This design was run with modified .lib files in place of the original ASAP7 PDK's. Gate delays, capacitances and power were changed (see the excerpt below), so these are not the results of the original ASAP7. The PDK's .lef, .gds and wire RC files are unchanged.

--- src/rtl/scene_frame_sequencer_pkg.sv ---
// scene_frame_sequencer_pkg: shared types for the scene frame sequencer.
// Latency: n/a (types, constants and a width helper only).
// Backpressure: n/a.
// Contents: WORD_W, coord_t (signed Q3.12), vertex_t {x,y,z,w}, seq_state_e, idx_width().
package scene_frame_sequencer_pkg;

  localparam int WORD_W = 16;

  typedef logic signed [WORD_W-1:0] coord_t;

  typedef struct packed {
    coord_t x;
    coord_t y;
    coord_t z;
    coord_t w;
  } vertex_t;

  typedef enum logic [2:0] {
    IDLE,
    RECV_VERT,
    RECV_LINE,
    DRAW,
    DONE
  } seq_state_e;

  // Index width for an n-entry store; never narrower than one bit so that a
  // single-entry store still has a legal index vector.
  function automatic int idx_width(input int n);
    return (n > 1) ? $clog2(n) : 1;
  endfunction

endpackage

--- src/rtl/scene_frame_sequencer_if.sv ---
// scene_word_if / scene_line_if: SPI word stream in, line draw requests out.
// Latency: n/a (wiring only).
// Backpressure: word stream has none; line requests use io_line_valid/io_line_ready.
// scene_word_if: io_spi_cs (active low), io_word_valid (1-cycle pulse), io_word.
// scene_line_if: io_line_valid, io_line_ready, endpoint 0/1 coordinates.
interface scene_word_if;
  import scene_frame_sequencer_pkg::*;

  logic              io_spi_cs;
  logic              io_word_valid;
  logic [WORD_W-1:0] io_word;

  modport master (output io_spi_cs, output io_word_valid, output io_word);
  modport slave  (input  io_spi_cs, input  io_word_valid, input  io_word);
endinterface

interface scene_line_if;
  import scene_frame_sequencer_pkg::*;

  logic   io_line_valid;
  logic   io_line_ready;
  coord_t io_x0, io_y0, io_z0, io_w0;
  coord_t io_x1, io_y1, io_z1, io_w1;

  modport master (
    output io_line_valid, input io_line_ready,
    output io_x0, output io_y0, output io_z0, output io_w0,
    output io_x1, output io_y1, output io_z1, output io_w1
  );
  modport slave (
    input io_line_valid, output io_line_ready,
    input io_x0, input io_y0, input io_z0, input io_w0,
    input io_x1, input io_y1, input io_z1, input io_w1
  );
endinterface

--- src/rtl/scene_frame_sequencer_vertex_store.sv ---
// vertex_store: NUM_VERTS x vertex_t register file, one component write port, two reads.
// Latency: write lands on the clock edge it is presented; reads are combinational.
// Backpressure: none; every write is accepted.
// Ports: clock, wr_en/wr_vidx/wr_comp/wr_dat, rd_a_idx->rd_a_dat, rd_b_idx->rd_b_dat.
module vertex_store
  import scene_frame_sequencer_pkg::*;
#(
  parameter int NUM_VERTS = 4,
  parameter int IDX_W     = idx_width(NUM_VERTS)
) (
  input  logic             clock,
  input  logic             wr_en,
  input  logic [IDX_W-1:0] wr_vidx,
  input  logic [1:0]       wr_comp,
  input  coord_t           wr_dat,
  input  logic [IDX_W-1:0] rd_a_idx,
  output vertex_t          rd_a_dat,
  input  logic [IDX_W-1:0] rd_b_idx,
  output vertex_t          rd_b_dat
);

  vertex_t vert_q [NUM_VERTS];
  vertex_t vert_d [NUM_VERTS];

  always_comb begin
    vert_d = vert_q;
    if (wr_en) begin
      case (wr_comp)
        2'd0: vert_d[wr_vidx].x = wr_dat;
        2'd1: vert_d[wr_vidx].y = wr_dat;
        2'd2: vert_d[wr_vidx].z = wr_dat;
        2'd3: vert_d[wr_vidx].w = wr_dat;
      endcase
    end
  end

  // Contents are fully rewritten by every frame before they are read, so the
  // store carries no reset.
  always_ff @(posedge clock) begin
    vert_q <= vert_d;
  end

  assign rd_a_dat = vert_q[rd_a_idx];
  assign rd_b_dat = vert_q[rd_b_idx];

endmodule

--- src/rtl/scene_frame_sequencer.sv ---
// scene_frame_sequencer: collects one SPI scene frame (vertices, then index pairs) and replays it as line requests.
// Latency: first request is valid the cycle after the last index word; one request per cycle while ready is high.
// Backpressure: payload held while io_line_valid && !io_line_ready; SPI words are never stalled (late words flag io_err).
// Ports: clock, io_aresetn (async, active low), word_if (slave: cs/word stream), line_if (master: requests),
//        io_busy (not IDLE), io_frame_done (1-cycle pulse), io_err (sticky until next frame start).
module scene_frame_sequencer
  import scene_frame_sequencer_pkg::*;
#(
  parameter int NUM_VERTS = 4,
  parameter int NUM_LINES = 4
) (
  input  logic         clock,
  input  logic         io_aresetn,
  scene_word_if.slave  word_if,
  scene_line_if.master line_if,
  output logic         io_busy,
  output logic         io_frame_done,
  output logic         io_err
);

  localparam int IDX_W  = idx_width(NUM_VERTS);
  localparam int LIDX_W = idx_width(NUM_LINES);
  localparam logic [IDX_W-1:0]  LAST_VERT = IDX_W'(NUM_VERTS - 1);
  localparam logic [LIDX_W-1:0] LAST_LINE = LIDX_W'(NUM_LINES - 1);

  // Stored index = {bad, low index bits}. "bad" folds the range check and the
  // nonzero-upper-bits check into one compare on the full received word.
  function automatic logic [IDX_W:0] enc_idx(input logic [WORD_W-1:0] w);
    return {(32'(w) >= 32'(NUM_VERTS)), w[IDX_W-1:0]};
  endfunction

  seq_state_e        state_q, state_d;
  logic [1:0]        comp_q, comp_d;
  logic [IDX_W-1:0]  vidx_q, vidx_d;
  logic [LIDX_W-1:0] lidx_q, lidx_d;
  logic              half_q, half_d;
  logic              cs_q, cs_d;
  logic              err_q, err_d;
  logic              valid_q, valid_d;
  logic              done_q, done_d;
  vertex_t           p0_q, p0_d, p1_q, p1_d;

  logic [IDX_W:0]    line_a_q [NUM_LINES];
  logic [IDX_W:0]    line_a_d [NUM_LINES];
  logic [IDX_W:0]    line_b_q [NUM_LINES];
  logic [IDX_W:0]    line_b_d [NUM_LINES];

  logic              cs_fall, cs_rise, vs_we;
  logic [LIDX_W-1:0] load_idx;
  logic [IDX_W:0]    ent_a, ent_b;
  vertex_t           rd_a, rd_b;

  assign cs_d    = word_if.io_spi_cs;
  assign cs_fall = cs_q & ~word_if.io_spi_cs;
  assign cs_rise = ~cs_q & word_if.io_spi_cs;
  assign vs_we   = (state_q == RECV_VERT) && word_if.io_word_valid;

  vertex_store #(
    .NUM_VERTS (NUM_VERTS),
    .IDX_W     (IDX_W)
  ) u_vertex_store (
    .clock    (clock),
    .wr_en    (vs_we),
    .wr_vidx  (vidx_q),
    .wr_comp  (comp_q),
    .wr_dat   (coord_t'(word_if.io_word)),
    .rd_a_idx (ent_a[IDX_W-1:0]),
    .rd_a_dat (rd_a),
    .rd_b_idx (ent_b[IDX_W-1:0]),
    .rd_b_dat (rd_b)
  );

  // Line index store write port.
  always_comb begin
    line_a_d = line_a_q;
    line_b_d = line_b_q;
    if (state_q == RECV_LINE && word_if.io_word_valid) begin
      if (!half_q) line_a_d[lidx_q] = enc_idx(word_if.io_word);
      else         line_b_d[lidx_q] = enc_idx(word_if.io_word);
    end
  end

  // Line to be loaded into the output registers on this edge. Entering DRAW
  // loads line 0; it is read from the _d side so that the index word being
  // written this very cycle is already visible.
  assign load_idx = (state_q == DRAW) ? (lidx_q + LIDX_W'(1)) : '0;
  assign ent_a    = line_a_d[load_idx];
  assign ent_b    = line_b_d[load_idx];

  always_comb begin
    state_d = state_q;
    comp_d  = comp_q;
    vidx_d  = vidx_q;
    lidx_d  = lidx_q;
    half_d  = half_q;
    err_d   = err_q;
    valid_d = valid_q;
    done_d  = 1'b0;
    p0_d    = p0_q;
    p1_d    = p1_q;

    case (state_q)
      IDLE: begin
        if (cs_fall) begin
          state_d = RECV_VERT;
          comp_d  = '0;
          vidx_d  = '0;
          lidx_d  = '0;
          half_d  = 1'b0;
          err_d   = 1'b0;
        end
      end

      RECV_VERT: begin
        if (cs_rise) begin
          state_d = IDLE;
          err_d   = 1'b1;
        end else if (word_if.io_word_valid) begin
          comp_d = comp_q + 2'd1;
          if (comp_q == 2'd3) begin
            if (vidx_q == LAST_VERT) begin
              vidx_d  = '0;
              state_d = RECV_LINE;
            end else begin
              vidx_d = vidx_q + IDX_W'(1);
            end
          end
        end
      end

      RECV_LINE: begin
        if (cs_rise) begin
          state_d = IDLE;
          err_d   = 1'b1;
        end else if (word_if.io_word_valid) begin
          half_d = ~half_q;
          if (half_q) begin
            if (lidx_q == LAST_LINE) begin
              lidx_d  = '0;
              state_d = DRAW;
              valid_d = ~(ent_a[IDX_W] | ent_b[IDX_W]);
              err_d   = err_q | ent_a[IDX_W] | ent_b[IDX_W];
              if (!(ent_a[IDX_W] | ent_b[IDX_W])) begin
                p0_d = rd_a;
                p1_d = rd_b;
              end
            end else begin
              lidx_d = lidx_q + LIDX_W'(1);
            end
          end
        end
      end

      DRAW: begin
        if (word_if.io_word_valid) err_d = 1'b1;
        // A slot ends on acceptance, or after its single cycle if skipped.
        if (!valid_q || line_if.io_line_ready) begin
          if (lidx_q == LAST_LINE) begin
            state_d = DONE;
            valid_d = 1'b0;
            done_d  = 1'b1;
          end else begin
            lidx_d  = load_idx;
            valid_d = ~(ent_a[IDX_W] | ent_b[IDX_W]);
            if (ent_a[IDX_W] | ent_b[IDX_W]) begin
              err_d = 1'b1;
            end else begin
              p0_d = rd_a;
              p1_d = rd_b;
            end
          end
        end
      end

      DONE: begin
        if (word_if.io_word_valid) err_d = 1'b1;
        state_d = IDLE;
      end

      default: state_d = IDLE;
    endcase
  end

  always_ff @(posedge clock or negedge io_aresetn) begin
    if (!io_aresetn) begin
      state_q <= IDLE;
      comp_q  <= '0;
      vidx_q  <= '0;
      lidx_q  <= '0;
      half_q  <= 1'b0;
      cs_q    <= 1'b1;
      err_q   <= 1'b0;
      valid_q <= 1'b0;
      done_q  <= 1'b0;
      p0_q    <= '0;
      p1_q    <= '0;
    end else begin
      state_q <= state_d;
      comp_q  <= comp_d;
      vidx_q  <= vidx_d;
      lidx_q  <= lidx_d;
      half_q  <= half_d;
      cs_q    <= cs_d;
      err_q   <= err_d;
      valid_q <= valid_d;
      done_q  <= done_d;
      p0_q    <= p0_d;
      p1_q    <= p1_d;
    end
  end

  // Index pairs are rewritten by every frame before use; no reset needed.
  always_ff @(posedge clock) begin
    line_a_q <= line_a_d;
    line_b_q <= line_b_d;
  end

  assign line_if.io_line_valid = valid_q;
  assign line_if.io_x0 = p0_q.x;
  assign line_if.io_y0 = p0_q.y;
  assign line_if.io_z0 = p0_q.z;
  assign line_if.io_w0 = p0_q.w;
  assign line_if.io_x1 = p1_q.x;
  assign line_if.io_y1 = p1_q.y;
  assign line_if.io_z1 = p1_q.z;
  assign line_if.io_w1 = p1_q.w;

  assign io_busy       = (state_q != IDLE);
  assign io_frame_done = done_q;
  assign io_err        = err_q;

endmodule

--- src/flat_wrapper.sv ---
// flat-port wrapper written by rule: the top's interface ports become plain ports
module scene_frame_sequencer_flat import scene_frame_sequencer_pkg::*;
#(
  parameter int NUM_VERTS = 4,
  parameter int NUM_LINES = 4
)
  (clock, io_aresetn, io_busy, io_frame_done, io_err, word_if_io_spi_cs, word_if_io_word_valid, word_if_io_word, line_if_io_line_valid, line_if_io_line_ready, line_if_io_x0, line_if_io_y0, line_if_io_z0, line_if_io_w0, line_if_io_x1, line_if_io_y1, line_if_io_z1, line_if_io_w1);
  scene_word_if word_if_i ();
  scene_line_if line_if_i ();
  input  logic clock;
  input  logic io_aresetn;
  output logic io_busy;
  output logic io_frame_done;
  output logic io_err;
  input wire logic [$bits(word_if_i.io_spi_cs)-1:0] word_if_io_spi_cs;
  input wire logic [$bits(word_if_i.io_word_valid)-1:0] word_if_io_word_valid;
  input wire logic [$bits(word_if_i.io_word)-1:0] word_if_io_word;
  output wire logic [$bits(line_if_i.io_line_valid)-1:0] line_if_io_line_valid;
  input wire logic [$bits(line_if_i.io_line_ready)-1:0] line_if_io_line_ready;
  output wire logic [$bits(line_if_i.io_x0)-1:0] line_if_io_x0;
  output wire logic [$bits(line_if_i.io_y0)-1:0] line_if_io_y0;
  output wire logic [$bits(line_if_i.io_z0)-1:0] line_if_io_z0;
  output wire logic [$bits(line_if_i.io_w0)-1:0] line_if_io_w0;
  output wire logic [$bits(line_if_i.io_x1)-1:0] line_if_io_x1;
  output wire logic [$bits(line_if_i.io_y1)-1:0] line_if_io_y1;
  output wire logic [$bits(line_if_i.io_z1)-1:0] line_if_io_z1;
  output wire logic [$bits(line_if_i.io_w1)-1:0] line_if_io_w1;
  assign word_if_i.io_spi_cs = word_if_io_spi_cs;
  assign word_if_i.io_word_valid = word_if_io_word_valid;
  assign word_if_i.io_word = word_if_io_word;
  assign line_if_io_line_valid = line_if_i.io_line_valid;
  assign line_if_i.io_line_ready = line_if_io_line_ready;
  assign line_if_io_x0 = line_if_i.io_x0;
  assign line_if_io_y0 = line_if_i.io_y0;
  assign line_if_io_z0 = line_if_i.io_z0;
  assign line_if_io_w0 = line_if_i.io_w0;
  assign line_if_io_x1 = line_if_i.io_x1;
  assign line_if_io_y1 = line_if_i.io_y1;
  assign line_if_io_z1 = line_if_i.io_z1;
  assign line_if_io_w1 = line_if_i.io_w1;
  scene_frame_sequencer #(.NUM_VERTS(NUM_VERTS), .NUM_LINES(NUM_LINES)) u_core (.clock(clock), .io_aresetn(io_aresetn), .word_if(word_if_i), .line_if(line_if_i), .io_busy(io_busy), .io_frame_done(io_frame_done), .io_err(io_err));
endmodule
--- config.mk ---
export PLATFORM = asap7
export DESIGN_NAME = scene_frame_sequencer_flat
export DESIGN_NICKNAME = d
export VERILOG_FILES = /design/src/rtl/scene_frame_sequencer_pkg.sv /design/src/rtl/scene_frame_sequencer_if.sv /design/src/rtl/scene_frame_sequencer_vertex_store.sv /design/src/rtl/scene_frame_sequencer.sv /design/src/flat_wrapper.sv
export SDC_FILE = /design/constraint.sdc
export NUM_CORES = 1
export LEC_CHECK = 0
export BUFFER_PORTS_ARGS = -buffer_cell BUFx4_ASAP7_75t_R
export CORE_MARGIN = 1
export CORE_UTILIZATION = 55
export CORNER = TC
export CTS_BUF_LIST = BUFx4_ASAP7_75t_R BUFx8_ASAP7_75t_R
export DETAILED_ROUTE_END_ITERATION = 10
export MAX_ROUTING_LAYER = M5
export PLACE_DENSITY_LB_ADDON = 0.25
export SYNTH_ARGS = -nofsm -noshare
export SYNTH_HDL_FRONTEND = slang
export SYNTH_SLANG_ARGS = --single-unit
export TC_NLDM_LIB_FILES = /design/modified/asap7sc7p5t_AO_RVT_TT_nldm_211120.lib /design/modified/asap7sc7p5t_INVBUF_RVT_TT_nldm_220122.lib /design/modified/asap7sc7p5t_OA_RVT_TT_nldm_211120.lib /design/modified/asap7sc7p5t_SIMPLE_RVT_TT_nldm_211120.lib /design/modified/asap7sc7p5t_SEQ_RVT_TT_nldm_220123.lib
export TNS_END_PERCENT = 100
--- constraint.sdc ---
# times in ps, capacitances in fF
create_clock -name clock -period 650 [get_ports clock]
set_input_delay 0 -clock clock [delete_from_list [all_inputs] [get_ports clock]]
set_output_delay 0 -clock clock [all_outputs]
set_load 2 [all_outputs]
--- asap7_excerpts/config.mk ---
# Excerpt of asap7/config.mk
# The design's config.mk overrides what is set with ?=.
export DONT_USE_CELLS          = *x1p*_ASAP7* *xp*_ASAP7*
export DONT_USE_CELLS          += SDF* ICG*
export MIN_ROUTING_LAYER       ?= M2
export MIN_CLK_ROUTING_LAYER   ?= M4
export MAX_ROUTING_LAYER       ?= M7
--- asap7_excerpts/tech.lef ---
# Excerpt of asap7/lef/asap7_tech_1x_201209.lef
LAYER M2
  TYPE ROUTING ;
  DIRECTION HORIZONTAL ;
  WIDTH 0.018 ;
  PITCH 0.045 0.036 ;
END M2
LAYER M3
  TYPE ROUTING ;
  DIRECTION VERTICAL ;
  PITCH 0.036 ;
  WIDTH 0.018 ;
END M3
LAYER M4
  TYPE ROUTING ;
  DIRECTION HORIZONTAL ;
  PITCH 0.048 ;
  WIDTH 0.024 ;
END M4
LAYER M5
  TYPE ROUTING ;
  DIRECTION VERTICAL ;
  PITCH 0.048 ;
  WIDTH 0.024 ;
END M5
LAYER M6
  TYPE ROUTING ;
  DIRECTION HORIZONTAL ;
  PITCH 0.064 ;
  WIDTH 0.032 ;
END M6
LAYER M7
  TYPE ROUTING ;
  DIRECTION VERTICAL ;
  PITCH 0.064 ;
  WIDTH 0.032 ;
  TYPE ROUTING ;
  DIRECTION VERTICAL ;
END M7
# Excerpt of asap7/lef/asap7sc7p5t_28_R_1x_220121a.lef
SITE asap7sc7p5t
  CLASS CORE ;
  SIZE 0.054 BY 0.270 ;
END asap7sc7p5t
--- asap7_excerpts/setRC.tcl ---
# Excerpt of asap7/setRC.tcl
# kohm/um and fF/um, for estimates until the routed wires are extracted.
set_layer_rc -layer M2 -resistance 4.62311E-02 -capacitance 1.84542E-01
set_layer_rc -layer M3 -resistance 3.63251E-02 -capacitance 1.53955E-01
set_layer_rc -layer M4 -resistance 2.03083E-02 -capacitance 1.89434E-01
set_layer_rc -layer M5 -resistance 1.93005E-02 -capacitance 1.71593E-01
set_layer_rc -layer M6 -resistance 1.18619E-02 -capacitance 1.76146E-01
set_layer_rc -layer M7 -resistance 1.25311E-02 -capacitance 1.47030E-01
set_wire_rc -signal -resistance 3.23151E-02 -capacitance 1.73323E-01
set_wire_rc -clock -resistance 5.13971E-02 -capacitance 1.44549E-01
--- asap7_excerpts/modified/cells.lib ---
/* modified .lib (not the original values) */
/* An excerpt, not the whole library; the values are the modified ones that the flow read. It holds,
   for a selection of cell families, the type with the most total area after synthesis of the first
   run. Some cells of the worst setup path after synthesis of the first run are included. Some of
   that path's arcs have their delay table, with only the index points near the path's slews and
   loads. Where several tables fit an arc's edges, the slowest sets its delay; tables that set no
   delay on this path are left out. The other tables are samples, cut to their first index points.
   Units and nominal conditions, the same in each file, are given once. Everything else is left out.
   */
/* /design/modified/asap7sc7p5t_AO_RVT_TT_nldm_211120.lib (modified) */
library (asap7sc7p5t_AO_RVT_TT_nldm_211120) {
  delay_model : table_lookup;
  capacitive_load_unit (1,ff);
  leakage_power_unit : "1pW";
  time_unit : "1ps";
  voltage_unit : "1V";
  nom_voltage : 0.7;
  lu_table_template (delay_template_7x7_x1) {
    variable_1 : input_net_transition;
    variable_2 : total_output_net_capacitance;
  }
  power_lut_template (power_template_7x7_x1) {
    variable_1 : input_transition_time;
    variable_2 : total_output_net_capacitance;
  }
  cell (AO221x1_ASAP7_75t_R) {
    area : 0.1458;
    leakage_power () {
      value : 111.427;
    }
    pin (Y) {
      direction : output;
      function : "(A1 * A2) + (B1 * B2) + (C)";
      max_capacitance : 46.08;
      internal_power () {
        related_pin : "C";
        when : "(!A1 * !A2 * !B1 * !B2)";
        rise_power (power_template_7x7_x1) {
          index_1 ("5, 10, 20");
          index_2 ("0.72, 1.44, 2.88");
          values ( \
            "0.113878, 0.118457, 0.122756", \
            "0.111142, 0.115524, 0.120126", \
            "0.10582, 0.108931, 0.112445" \
          );
        }
      }
    }
    pin (A1) {
      direction : input;
      capacitance : 0.434157;
    }
    pin (A2) {
      direction : input;
      capacitance : 0.402598;
    }
    pin (B1) {
      direction : input;
      capacitance : 0.476409;
    }
    pin (B2) {
      direction : input;
      capacitance : 0.446158;
    }
    pin (C) {
      direction : input;
      capacitance : 0.443125;
    }
  }
  cell (AOI211x1_ASAP7_75t_R) {
    area : 0.17496;
    pin (Y) {
      direction : output;
      function : "(!A1 * !B * !C) + (!A2 * !B * !C)";
      max_capacitance : 46.08;
      timing () {
        related_pin : "A2";
        timing_sense : negative_unate;
        timing_type : combinational;
        cell_rise (delay_template_7x7_x1) {
          index_1 ("20, 40, 80");
          index_2 ("0.72, 1.44, 2.88");
          values ( \
            "18.1292, 22.9424, 32.291", \
            "21.0781, 26.5845, 36.593", \
            "25.0991, 31.6404, 43.0456" \
          );
        }
      }
    }
    pin (A1) {
      direction : input;
      capacitance : 0.755644;
    }
    pin (A2) {
      direction : input;
      capacitance : 0.832653;
    }
    pin (B) {
      direction : input;
      capacitance : 0.810218;
    }
    pin (C) {
      direction : input;
      capacitance : 0.887055;
    }
  }
}
/* /design/modified/asap7sc7p5t_INVBUF_RVT_TT_nldm_220122.lib (modified) */
library (asap7sc7p5t_INVBUF_RVT_TT_nldm_211120) {
  lu_table_template (delay_template_7x7_x1) {
    variable_1 : input_net_transition;
    variable_2 : total_output_net_capacitance;
  }
  cell (BUFx2_ASAP7_75t_R) {
    area : 0.0729;
    leakage_power () {
      value : 92.7697;
    }
    pin (Y) {
      direction : output;
      function : "A";
      max_capacitance : 92.16;
    }
    pin (A) {
      direction : input;
      capacitance : 0.571679;
    }
  }
  cell (BUFx3_ASAP7_75t_R) {
    area : 0.08748;
    pin (Y) {
      direction : output;
      function : "A";
      max_capacitance : 92.16;
      timing () {
        related_pin : "A";
        timing_sense : positive_unate;
        timing_type : combinational;
        cell_fall (delay_template_7x7_x1) {
          index_1 ("20, 40");
          index_2 ("5.76, 11.52");
          values ( \
            "26.5742, 32.7523", \
            "32.697, 39.0595" \
          );
        }
      }
    }
    pin (A) {
      direction : input;
      capacitance : 0.673661;
    }
  }
  cell (INVx1_ASAP7_75t_R) {
    area : 0.04374;
    leakage_power () {
      value : 30.1837;
    }
    pin (Y) {
      direction : output;
      function : "!A";
      max_capacitance : 46.08;
      timing () {
        related_pin : "A";
        timing_sense : negative_unate;
        timing_type : combinational;
        cell_rise (delay_template_7x7_x1) {
          index_1 ("5, 10, 20");
          index_2 ("0.72, 1.44");
          values ( \
            "8.56487, 12.2032", \
            "10.7872, 14.4037", \
            "14.3756, 18.9331" \
          );
        }
      }
    }
    pin (A) {
      direction : input;
      capacitance : 0.613729;
    }
  }
}
/* /design/modified/asap7sc7p5t_OA_RVT_TT_nldm_211120.lib (modified) */
library (asap7sc7p5t_OA_RVT_TT_nldm_211120) {
  lu_table_template (delay_template_7x7_x1) {
    variable_1 : input_net_transition;
    variable_2 : total_output_net_capacitance;
  }
  power_lut_template (power_template_7x7_x1) {
    variable_1 : input_transition_time;
    variable_2 : total_output_net_capacitance;
  }
  cell (OA31x2_ASAP7_75t_R) {
    area : 0.2187;
    leakage_power () {
      value : 129.963;
    }
    pin (Y) {
      direction : output;
      function : "(A1 * B1) + (A2 * B1) + (A3 * B1)";
      max_capacitance : 92.16;
      timing () {
        related_pin : "A3";
        timing_sense : positive_unate;
        timing_type : combinational;
        cell_rise (delay_template_7x7_x1) {
          index_1 ("20, 40");
          index_2 ("1.44, 2.88, 5.76");
          values ( \
            "50.5613, 57.239, 68.613", \
            "60.4809, 67.2214, 78.6076" \
          );
        }
      }
      internal_power () {
        related_pin : "B1";
        when : "(!A1 * !A2 * A3)";
        rise_power (power_template_7x7_x1) {
          index_1 ("5, 10");
          index_2 ("1.44, 2.88, 5.76");
          values ( \
            "0.25445, 0.263951, 0.27595", \
            "0.250885, 0.260637, 0.272552" \
          );
        }
      }
    }
    pin (A1) {
      direction : input;
      capacitance : 0.79358;
    }
    pin (A2) {
      direction : input;
      capacitance : 0.797685;
    }
    pin (A3) {
      direction : input;
      capacitance : 0.957276;
    }
    pin (B1) {
      direction : input;
      capacitance : 0.45162;
    }
  }
}
/* /design/modified/asap7sc7p5t_SIMPLE_RVT_TT_nldm_211120.lib (modified) */
library (asap7sc7p5t_SIMPLE_RVT_TT_nldm_211120) {
  lu_table_template (delay_template_7x7_x1) {
    variable_1 : input_net_transition;
    variable_2 : total_output_net_capacitance;
  }
  cell (AND3x1_ASAP7_75t_R) {
    area : 0.08748;
    leakage_power () {
      value : 101.768;
    }
    pin (Y) {
      direction : output;
      function : "(A * B * C)";
      max_capacitance : 46.08;
      timing () {
        related_pin : "A";
        timing_sense : positive_unate;
        timing_type : combinational;
        cell_rise (delay_template_7x7_x1) {
          index_1 ("5, 10, 20");
          index_2 ("0.72, 1.44");
          values ( \
            "20.808, 24.4013", \
            "22.039, 25.6773", \
            "24.7618, 28.2955" \
          );
        }
      }
    }
    pin (A) {
      direction : input;
      capacitance : 0.536677;
    }
    pin (B) {
      direction : input;
      capacitance : 0.503244;
    }
    pin (C) {
      direction : input;
      capacitance : 0.502584;
    }
  }
  cell (MAJx2_ASAP7_75t_R) {
    area : 0.13122;
    leakage_power () {
      value : 232.036;
    }
    pin (Y) {
      direction : output;
      function : "(A * B) + (A * C) + (B * C)";
      max_capacitance : 92.16;
      timing () {
        related_pin : "A";
        timing_sense : positive_unate;
        timing_type : combinational;
        cell_rise (delay_template_7x7_x1) {
          index_1 ("5, 10");
          index_2 ("1.44, 2.88, 5.76");
          values ( \
            "37.2891, 43.906, 55.1408", \
            "39.8274, 46.4311, 57.6655" \
          );
        }
      }
    }
    pin (A) {
      direction : input;
      capacitance : 0.705189;
    }
    pin (B) {
      direction : input;
      capacitance : 1.3307;
    }
    pin (C) {
      direction : input;
      capacitance : 1.13163;
    }
  }
  cell (NAND2x1_ASAP7_75t_R) {
    area : 0.08748;
    leakage_power () {
      value : 83.9367;
    }
    pin (Y) {
      direction : output;
      function : "(!A) + (!B)";
      max_capacitance : 46.08;
      timing () {
        related_pin : "A";
        timing_sense : negative_unate;
        timing_type : combinational;
        cell_fall (delay_template_7x7_x1) {
          index_1 ("20, 40, 80");
          index_2 ("0.72, 1.44, 2.88");
          values ( \
            "17.976, 22.2081, 29.7232", \
            "22.3459, 27.5624, 36.347", \
            "27.522, 34.6668, 45.9092" \
          );
        }
      }
    }
    pin (A) {
      direction : input;
      capacitance : 1.19812;
    }
    pin (B) {
      direction : input;
      capacitance : 1.1983;
    }
  }
  cell (NOR2x1_ASAP7_75t_R) {
    area : 0.08748;
    leakage_power () {
      value : 46.7758;
    }
    pin (Y) {
      direction : output;
      function : "(!A * !B)";
      max_capacitance : 46.08;
      timing () {
        related_pin : "A";
        timing_sense : negative_unate;
        timing_type : combinational;
        cell_rise (delay_template_7x7_x1) {
          index_1 ("5, 10, 20");
          index_2 ("0.72, 1.44, 2.88");
          values ( \
            "14.2441, 18.55, 27.0328", \
            "16.5517, 20.8917, 29.4186", \
            "20.2157, 25.0449, 33.6176" \
          );
        }
      }
    }
    pin (A) {
      direction : input;
      capacitance : 1.27173;
    }
    pin (B) {
      direction : input;
      capacitance : 1.29182;
    }
  }
  cell (OR4x1_ASAP7_75t_R) {
    area : 0.10206;
    leakage_power () {
      value : 63.0671;
    }
    pin (Y) {
      direction : output;
      function : "(A) + (B) + (C) + (D)";
      max_capacitance : 46.08;
      timing () {
        related_pin : "D";
        timing_sense : positive_unate;
        timing_type : combinational;
        cell_fall (delay_template_7x7_x1) {
          index_1 ("20, 40");
          index_2 ("0.72, 1.44");
          values ( \
            "62.8829, 69.3687", \
            "68.3083, 74.7752" \
          );
        }
      }
    }
    pin (A) {
      direction : input;
      capacitance : 0.590213;
    }
    pin (B) {
      direction : input;
      capacitance : 0.546336;
    }
    pin (C) {
      direction : input;
      capacitance : 0.542299;
    }
    pin (D) {
      direction : input;
      capacitance : 0.56156;
    }
  }
  cell (TIEHIx1_ASAP7_75t_R) {
    area : 0.04374;
    leakage_power () {
      value : 0.824223;
    }
    pin (H) {
      direction : output;
      function : "1";
    }
  }
  cell (XNOR2x1_ASAP7_75t_R) {
    area : 0.17496;
    leakage_power () {
      value : 209.113;
    }
    pin (Y) {
      direction : output;
      function : "(A * B) + (!A * !B)";
      max_capacitance : 46.08;
      timing () {
        related_pin : "A";
        timing_sense : positive_unate;
        timing_type : combinational;
        when : "B";
        cell_fall (delay_template_7x7_x1) {
          index_1 ("80, 160");
          index_2 ("0.72, 1.44");
          values ( \
            "54.3805, 58.2214", \
            "69.6755, 73.8998" \
          );
        }
      }
    }
    pin (A) {
      direction : input;
      capacitance : 1.62593;
    }
    pin (B) {
      direction : input;
      capacitance : 1.62249;
    }
  }
}
/* /design/modified/asap7sc7p5t_SEQ_RVT_TT_nldm_220123.lib (modified) */
library (asap7sc7p5t_SEQ_RVT_TT_nldm_220123) {
  lu_table_template (delay_template_7x7) {
    variable_1 : input_net_transition;
    variable_2 : total_output_net_capacitance;
  }
  power_lut_template (passive_power_template_7x1) {
    variable_1 : input_transition_time;
  }
  cell (DFFASRHQNx1_ASAP7_75t_R) {
    area : 0.37908;
    pin (QN) {
      direction : output;
      function : "IQN";
      max_capacitance : 46.08;
      timing () {
        related_pin : "CLK";
        timing_sense : non_unate;
        timing_type : rising_edge;
        cell_fall (delay_template_7x7) {
          index_1 ("5, 10");
          index_2 ("5.76, 11.52");
          values ( \
            "127.42, 161.571", \
            "130.152, 164.311" \
          );
        }
      }
    }
    pin (CLK) {
      direction : input;
      capacitance : 0.509189;
    }
    pin (D) {
      direction : input;
      capacitance : 0.617847;
    }
    pin (RESETN) {
      direction : input;
      capacitance : 0.813769;
    }
    pin (SETN) {
      direction : input;
      capacitance : 1.1874;
    }
    ff (IQN,IQNN) {
      clear : "!SETN";
      clocked_on : "CLK";
      next_state : "!D";
      preset : "!RESETN";
    }
  }
  cell (DFFHQNx1_ASAP7_75t_R) {
    area : 0.2916;
    leakage_power () {
      value : 137.842;
    }
    pin (QN) {
      direction : output;
      function : "IQN";
      max_capacitance : 46.08;
    }
    pin (CLK) {
      direction : input;
      capacitance : 0.52221;
      internal_power () {
        when : "(!D * !QN)";
        fall_power (passive_power_template_7x1) {
          index_1 ("5, 10");
          values ( \
            "0.768942, 0.764343" \
          );
        }
      }
    }
    pin (D) {
      direction : input;
      capacitance : 0.614704;
    }
    ff (IQN,IQNN) {
      clocked_on : "CLK";
      next_state : "!D";
    }
  }
}
The following results are with the modified .lib, not the original.
# ---- The excerpt's cells in the synthesized netlist of the first run
# cell n total_area_um2
set synth_cell_usage {}
lappend synth_cell_usage {DFFHQNx1 280 81.648}
lappend synth_cell_usage {DFFASRHQNx1 142 53.829}
lappend synth_cell_usage {AO221x1 258 37.616}
lappend synth_cell_usage {OA31x2 128 27.994}
lappend synth_cell_usage {NOR2x1 261 22.832}
lappend synth_cell_usage {BUFx2 263 19.173}
lappend synth_cell_usage {INVx1 413 18.065}
lappend synth_cell_usage {AOI211x1 66 11.547}
lappend synth_cell_usage {AND3x1 89 7.786}
lappend synth_cell_usage {BUFx3 47 4.112}
lappend synth_cell_usage {NAND2x1 30 2.624}
lappend synth_cell_usage {OR4x1 17 1.735}
lappend synth_cell_usage {XNOR2x1 1 0.175}
lappend synth_cell_usage {MAJx2 1 0.131}
lappend synth_cell_usage {TIEHIx1 1 0.044}
lappend synth_cell_usage {{other types (22)} 678 67.083}
lappend synth_cell_usage {total 2675 356.394}

# ---- Slew, load and delay along the worst setup path after synthesis of the first run
# Ideal clock, no wire load.
dict set report synth_path_start {
  path_type {register to register}
  launch_clk_at_ps 0.0
}
# cell pins edge_in_out input_transition_ps fanout load_fF cell_delay_ps t_out_ps
set synth_arcs {}
lappend synth_arcs {DFFASRHQNx1 {CLK to QN} {rise to fall} 0.0 4 5.87 125.3 125.3}
lappend synth_arcs {XNOR2x1 {A to Y} {fall to fall} 90.2 1 0.56 55.5 180.8}
lappend synth_arcs {OR4x1 {D to Y} {fall to fall} 30.6 1 0.67 65.3 246.1}
lappend synth_arcs {BUFx3 {A to Y} {fall to fall} 23.2 10 7.50 29.4 275.6}
lappend synth_arcs {NAND2x1 {B to Y} {fall to rise} 20.4 3 2.09 33.0 308.6}
lappend synth_arcs {OA21x2 {A2 to Y} {rise to rise} 46.9 3 2.34 58.5 367.1}
lappend synth_arcs {NAND2x1 {A to Y} {rise to fall} 28.9 2 1.14 22.7 389.8}
lappend synth_arcs {BUFx2 {A to Y} {fall to fall} 27.7 10 5.39 32.2 422.0}
lappend synth_arcs {BUFx3 {A to Y} {fall to fall} 21.6 10 6.76 28.1 450.2}
lappend synth_arcs {BUFx2 {A to Y} {fall to fall} 18.8 10 8.33 34.1 484.3}
lappend synth_arcs {AOI211x1 {A2 to Y} {fall to rise} 30.5 1 0.96 21.4 505.7}
lappend synth_arcs {OA31x2 {A3 to Y} {rise to rise} 29.4 1 0.62 51.4 557.1}
dict set report synth_path_end {
  t_arrival_ps 557.1
  required_time_ps 608.1
  setup_slack_ps 51.0
}

The following results are with the modified .lib, not the original.
==> results of run 1 <==
==> power breakdown <==
group          leakage [nW]  internal, mW  switching [mW]
Combinational           152          1.33            1.30
Sequential             50.3          1.44          0.0924
Clock                  11.3         0.325           0.300
Total                   213          3.10            1.70
==> worst paths after layout <==
check | start | to | slack (ps) | cells after the start
max in group asynchronous | io_aresetn | u_core.line_if.io_w0[14] | 523 | 8
max | u_core.lidx_q[0] | u_core.line_if.io_z1[9] | -52 | 10
min | word_if_io_word[9] | u_core.u_vertex_store.vert_q[57] | 5 | 4
min in group asynchronous | io_aresetn | u_core.line_if.io_x1[12] | 8 | 7
min reg2reg | u_core.line_b_q[9] | u_core.line_b_q[9] | 77 | 1
max reg2reg | u_core.lidx_q[0] | u_core.line_if.io_z1[9] | -52 | 10
==> cells in the mapped netlist <==
cell type,number
INVx1,413
AO21x1,349
DFFHQNx1,280
BUFx2,263
NOR2x1,261
AO221x1,258
OA211x2,194
DFFASRHQNx1,142
OA31x2,128
AND3x1,89
AOI211x1,66
BUFx3,47
AND2x2,39
NAND2x1,30
OA21x2,22
OR4x1,17
AND4x1,15
OR3x1,12
OR2x2,8
AO32x1,7
OAI21x1,6
AOI21x1,5
AND5x1,3
AOI22x1,3
INVx2,3
BUFx6f,2
NAND3x1,2
OR5x1,2
AO211x2,1
MAJx2,1
NAND2x2,1
NOR2x2,1
NOR3x1,1
OA221x2,1
TIEHIx1,1
XNOR2x1,1
XOR2x2,1
==> stage by stage <==
stage | total power, mW | util [%] | cells | setup TNS [ps] | area [sq um]
3_5_place_dp | 4.12 | 57.9 | 2944 | 0 | 369
5_1_grt | 4.90 | 60.8 | 3108 | 0 | 387
2_1_floorplan | 3.70 | - | 2816 | 0 | 363
4_1_cts | 4.73 | 60.6 | 3096 | 0 | 386
6_report | 4.79 | 60.8 | 3108 | -1179 | 387
3_3_place_gp | 4.10 | 57.9 | 2944 | 0 | 369
==> area by class of cell <==
cell class,instances,area [sq um],share of cell area [%]
clock inverters,13,0.831,0.215
clock buffers,77,11.9,3.08
flip-flops and latches,422,135,35.0
multi-input cells,1524,179,46.3
repair buffers,281,28.6,7.40
tie cells,142,6.21,1.60
inverters,416,18.3,4.71
well taps,233,6.79,1.75
==> routing by layer <==
| layer | GRT usage [%] | up-vias | share of wire [%] |
|---|---|---|---|
| M6 | - | 0 | 0 |
| M4 | 4.53 | 357 | 18 |
| M1 | - | 9660 | - |
| M2 | 32.6 | 14500 | 31 |
| M3 | 29.7 | 2843 | 48 |
| M7 | - | - | 0 |
| M5 | 2.51 | 0 | 3.0 |
==> flip-flops by register name, summed over array words and instances, names as in the netlist <==
name,flops
u_core.u_vertex_store.vert_q,256
u_core.line_if.io_w0,16
u_core.line_if.io_w1,16
u_core.line_if.io_x0,16
u_core.line_if.io_x1,16
u_core.line_if.io_y0,16
u_core.line_if.io_y1,16
u_core.line_if.io_z0,16
u_core.line_if.io_z1,16
u_core.line_a_q,12
u_core.line_b_q,12
u_core.state_q,3
u_core.comp_q,2
u_core.lidx_q,2
u_core.vidx_q,2
u_core.cs_q,1
u_core.half_q,1
u_core.io_err,1
u_core.io_frame_done,1
u_core.line_if.io_line_valid,1
==> what timing repair did <==
action | in CTS | in global routing
setup buffers | 1 | 11
pin swaps | 1 | 23
resized for setup | 0 | 6
endpoints found under the setup margin | 5 | 102
hold buffers | 61 | 0
hold endpoints to repair | 319 | 0
cloned | 0 | 1
==> kinds of logic (layout without fill, tap and decap cells) <==
family                     count (synthesis)  in the layout  synth area share, %
buffers and inverters                    728            787                 11.7
DFF                                      422            422                 38.0
adders and majority gates                  1              1               0.0368
and+or+nand+nor                          481            481                 12.1
other                                      1            142               0.0123
AOI/OAI and AO/OA                       1040           1040                 38.0
xor gates and xnor gates                   2              2               0.0941
==> worst register-to-register path, stage delays in order (launching register included) <==
cell and delay, ps:
DFFASRHQNx1 103, BUFx6f 32, BUFx3 22, NOR2x2 31
NAND2x1 31, OR3x1 57, OA211x2 82, BUFx10 46
AO221x1 174, OA211x2 67, OA31x2 48
==> results.py, run 1 <==
metrics = {
    "sta": {
        "hold_violations": 0,
        "report.final.slew_viol_count": 39,
        "finalCritPeriodShare_pct": 108,
        "fmax_mhz": 1420,
        "worst_slack_ps": -52.2,
        "rsz0062_at_grt": "no",
        "finClkSkew_ps": 6.26,
        "max_slew_margin_pct": -8.66,
        "post-route-min-period_ps": 702,
        "worst_pin_slew_ps": 348,
        "finalSetupViolCount": 32,
        "finalHoldWorstSlack_ps": 5.50,
    },
    "grt": {
        "grt_max_degree": 130,
        "grt_pass1_wl_mm": 13.8,
        "gr-total-overflow": 0,
        "gr-usage-all-layers_pct": 18.6,
        "grt_pass1_vias": 24400,
    },
    "floorplanning": {
        "core_area_sq_um": 637,
        "io_pins": 153,
        "die-area_sq_um": 754,
        "start_util_pct": 55.9,
        "die_x_microns": 27.5,
        "rows": 93,
        "die_y_microns": 27.5,
    },
    "synthesis": {
        "synth_seq_cells": 422,
        "seq_area_frac_synth_pct": 38.0,
        "netlist_instances": 2675,
        "syn-cell-area_sq_um": 356,
        "synth.area.top_cells": "DFFHQNx1 23%, DFFASRHQNx1 15%, AO221x1 11%, AO21x1 8.6%, OA31x2 7.9%",
        "yosysUniqueCellTypes": 37,
        "yosysTopAreaCellShare_pct": 22.9,
        "synth_area_per_cell_sq_um": 0.133,
        "synth_top_cell_by_area": "DFFHQNx1",
        "yosysWarningCount": 1,
    },
    "setup_path": {
        "cpPeakStageDelay_ps": 103,
        "worstPathArrival_ps": 778,
        "startpoint_type": "flip-flop",
        "path_max_fanout": 128,
        "critPathTopFamily": "compound AO/OA/AOI/OAI gates",
        "critical_path_class": "reg2reg",
        "cp_common_cell": "OA211x2",
        "cp-end-kind": "flip-flop",
        "required_ps": 726,
        "cp_slowest_cell": "DFFASRHQNx1",
        "crit_buf_inv": 3,
        "crit_chain": "BUFx6f > BUFx3 > NOR2x2 > NAND2x1 > OR3x1 > OA211x2 > BUFx10 > AO221x1 > OA211x2 > OA31x2",
    },
    "status": {
        "violations": "slew limit, setup timing",
        "status": "finished with violations",
    },
    "clock_tree": {
        "htreeDepth": 2,
        "cts.sinks": 422,
        "cts_buffers": 50,
        "cts_root_buffer": "BUFx8",
        "path_clk_slew_ps": 16,
        "cts_tree": "done",
        "insertion_delay_ps": 86,
        "clk_path_buf_depth": 3,
    },
    "placed_design": {
        "place_hpwl_mm": 4.99,
        "dp_slack_ps": 4.89,
        "place.gp.congestion": 0.643,
        "port_buffers": 152,
    },
    "run": {
        "drv_cap": 0,
    },
    "finish": {
        "drive_above_1_share_pct": 27.0,
        "final_nets": 2858,
        "n_antenna_cell": 0,
        "syn2layout_area_growth_pct": 8.68,
        "layout_common_cells": "413 x INVx1, 346 x AO21x1, 280 x DFFHQNx1",
        "layout_commonest_cell": "INVx1",
        "fillers": 3169,
    },
    "route": {
        "num_vias": 27400,
        "m2_length_mm": 2.90,
        "drc": 0,
        "firstDrtPassIters": 5,
        "drt_wl_total_mm": 9.36,
        "wl_m3_mm": 4.52,
        "routedWlPerCell_microns": 3.01,
        "drtIter0Drc": 1178,
        "wl_m4_mm": 1.67,
        "ant_nets": 0,
        "via_per_inst": 8.80,
    },
    "power": {
        "peakVddDrop_mv": 7.79,
        "cellPowerDensity_nw_per_um2": 12400,
        "p_leak_nw": 213,
    },
    "worst_hold_path": {
        "min_path_type": "in2reg",
    },
}
Power figures use the tool's default switching activity.
==> run 2, diff against run 1 <==
--- a/config.mk
+++ b/config.mk
@@ -13,6 +13,7 @@
 export DETAILED_ROUTE_END_ITERATION = 10
 export MAX_ROUTING_LAYER = M5
 export PLACE_DENSITY_LB_ADDON = 0.25
+export SETUP_SLACK_MARGIN = 5.0
 export SYNTH_ARGS = -nofsm -noshare
 export SYNTH_HDL_FRONTEND = slang
 export SYNTH_SLANG_ARGS = --single-unit
The following results are with the modified .lib, not the original.
==> run 2 against run 1 <==
  * The run still ends with slew limit, setup timing unresolved
  * Register-to-register slack got worse by 19 ps
  * Clock-buffer cell count unchanged
  * Fmax decreased by 2.6%
  * Worst setup slack got worse by 19 ps
  * Combinational power about the same
  * Flip-flop and latch count unchanged
  * Total power about the same
  * Largest power group unchanged
==> results.py, run 2 (same netlist as run 1, synthesis figures left out) <==
metrics = {
    "clock_tree": {
        "path_clk_slew_ps": 15,
        "cts_buffers": 50,
        "insertion_delay_ps": 86,
        "cts_root_buffer": "BUFx8",
        "cts_tree": "done",
        "cts.sinks": 422,
        "htreeDepth": 2,
        "clk_path_buf_depth": 3,
    },
    "sta": {
        "finalHoldWorstSlack_ps": 5.16,
        "max_slew_margin_pct": -36.0,
        "post-route-min-period_ps": 721,
        "report.final.slew_viol_count": 64,
        "worst_pin_slew_ps": 435,
        "finalSetupViolCount": 43,
        "finalCritPeriodShare_pct": 111,
        "fmax_mhz": 1390,
        "rsz0062_at_grt": "no",
        "hold_violations": 0,
        "worst_slack_ps": -71.1,
        "finClkSkew_ps": 6.36,
    },
    "floorplanning": {
        "core_area_sq_um": 637,
        "die-area_sq_um": 754,
        "io_pins": 153,
        "die_x_microns": 27.5,
        "start_util_pct": 55.9,
        "rows": 93,
        "die_y_microns": 27.5,
    },
    "placed_design": {
        "place.gp.congestion": 0.643,
        "dp.cells": 2944,
        "place_hpwl_mm": 4.99,
        "port_buffers": 152,
    },
    "setup_path": {
        "r2r_cells": 10,
        "setup.worst_path.start": "u_core.lidx_q[1]",
        "cp_slowest_cell": "DFFASRHQNx1",
        "critical_path_class": "reg2reg",
        "cpPeakStageDelay_ps": 87,
        "crit_end": "u_core.line_if.io_y1[6]",
        "required_ps": 725,
        "cp-end-kind": "flip-flop",
        "reg2reg_from": "u_core.lidx_q[1]",
        "crit_buf_inv": 4,
        "rrSetupSlack_ps": -71,
        "path_max_fanout": 128,
        "worstPathArrival_ps": 796,
        "startpoint_type": "flip-flop",
        "crit_chain": "BUFx3 > BUFx6f > INVx2 > OR3x1 > OR3x1 > AO21x2 > BUFx6f > AO221x1 > OA211x2 > OA31x2",
        "critical_path_depth": 10,
        "critPathTopFamily": "compound AO/OA/AOI/OAI gates",
        "reg2reg_to": "u_core.line_if.io_y1[6]",
    },
    "finish": {
        "final_nets": 2855,
        "largest_register_ff_count": 256,
        "layout_commonest_cell": "INVx1",
        "regArea_sq_um": 135,
        "syn2layout_area_growth_pct": 8.62,
        "regMostFlops": "u_core.u_vertex_store.vert_q",
        "final_util_pct": 60.7,
        "multi_input_area_sq_um": 179,
        "drive_above_1_share_pct": 26.9,
        "layout_common_cells": "413 x INVx1, 346 x AO21x1, 280 x DFFHQNx1",
        "finalNonFillerCells": 3105,
        "fillers": 3171,
        "n_antenna_cell": 0,
    },
    "route": {
        "num_vias": 27400,
        "via_per_inst": 8.82,
        "routedWlPerCell_microns": 3.02,
        "drt_wl_total_mm": 9.37,
        "ant_nets": 0,
        "drtIter0Drc": 1254,
        "drc": 0,
        "firstDrtPassIters": 8,
    },
    "status": {
        "status": "finished with violations",
        "violations": "slew limit, setup timing",
    },
    "grt": {
        "gr-usage-all-layers_pct": 18.6,
        "grt_pass1_wl_mm": 13.8,
        "grt_pass1_vias": 24400,
        "gr-total-overflow": 0,
        "grt_max_degree": 130,
    },
    "power": {
        "p_leak_nw": 213,
        "cellPowerDensity_nw_per_um2": 12400,
        "peakVddDrop_mv": 7.80,
    },
    "run": {
        "drv_cap": 0,
    },
    "worst_hold_path": {
        "min_path_type": "in2reg",
    },
}
-- run 2: cell count changes in the layout (fill, tap and decap cells not counted), sizes merged --
cell  before  now
BUF      358  355
-- run 2: power by group --
group	internal [mW]	switching, mW
clock network	0.325	0.300
registers	1.44	0.0928
logic	1.33	1.30
-- run 2: per-layer routing --
layer,global-route usage (%),wire [microns]
M2,32.6,2880
M3,29.7,4520
M4,4.53,1680
M5,2.51,289
M6,-,0
M7,-,0
-- run 2: metrics by stage --
step | power, mW | setup TNS (ps) | instance area, sq um | worst slack, ps
final | 4.79 | -1895 | 387 | -71.1
after global routing | 4.90 | 0 | 387 | 4.78
after CTS | 4.73 | 0 | 386 | 5.29
after detailed placement | 4.12 | 0 | 369 | 4.89
after global placement | 4.10 | 0 | 369 | 16.5
after floorplan | 3.70 | 0 | 363 | 51.0
-- run 2: worst register-to-register path: stages (launching register included) --
cell	delay [ps]
DFFASRHQNx1	87
BUFx3	24
BUFx6f	23
INVx2	23
OR3x1	82
OR3x1	66
AO21x2	36
BUFx6f	35
AO221x1	218
OA211x2	70
OA31x2	49
-- run 2: final cells by class --
cell class              count  share of cell area (%)
clock inverters            13                   0.215
well taps                 233                    1.76
flip-flops and latches    422                    35.0
clock buffers              77                    3.08
repair buffers            278                    7.33
inverters                 416                    4.72
tie cells                 142                    1.60
multi-input cells        1524                    46.3
-- run 2: worst min path at each step --
stage | from | end | slack [ps] | cells past startpoint
after detailed placement | io_aresetn | u_core.line_if.io_x0[8] | 9 | 1
after global placement | io_aresetn | u_core.line_if.io_x0[8] | 8 | 1
final | word_if_io_word[4] | u_core.u_vertex_store.vert_q[212] | 5 | 4
after global routing | word_if_io_word[9] | u_core.u_vertex_store.vert_q[57] | 1 | 4
after CTS | word_if_io_word[4] | u_core.u_vertex_store.vert_q[212] | 2 | 4
after floorplan | io_aresetn | u_core.cs_q | -42 | 0
-- run 2: repair_timing --
| item | in CTS | in global routing |
|---|---|---|
| hold endpoints to repair | 319 | 0 |
| endpoints found under the setup margin | 10 | 110 |
| cloned | 0 | 1 |
| pin swaps | 3 | 17 |
| hold buffers | 61 | 0 |
| resized for setup | 0 | 7 |
| setup buffers | 1 | 8 |
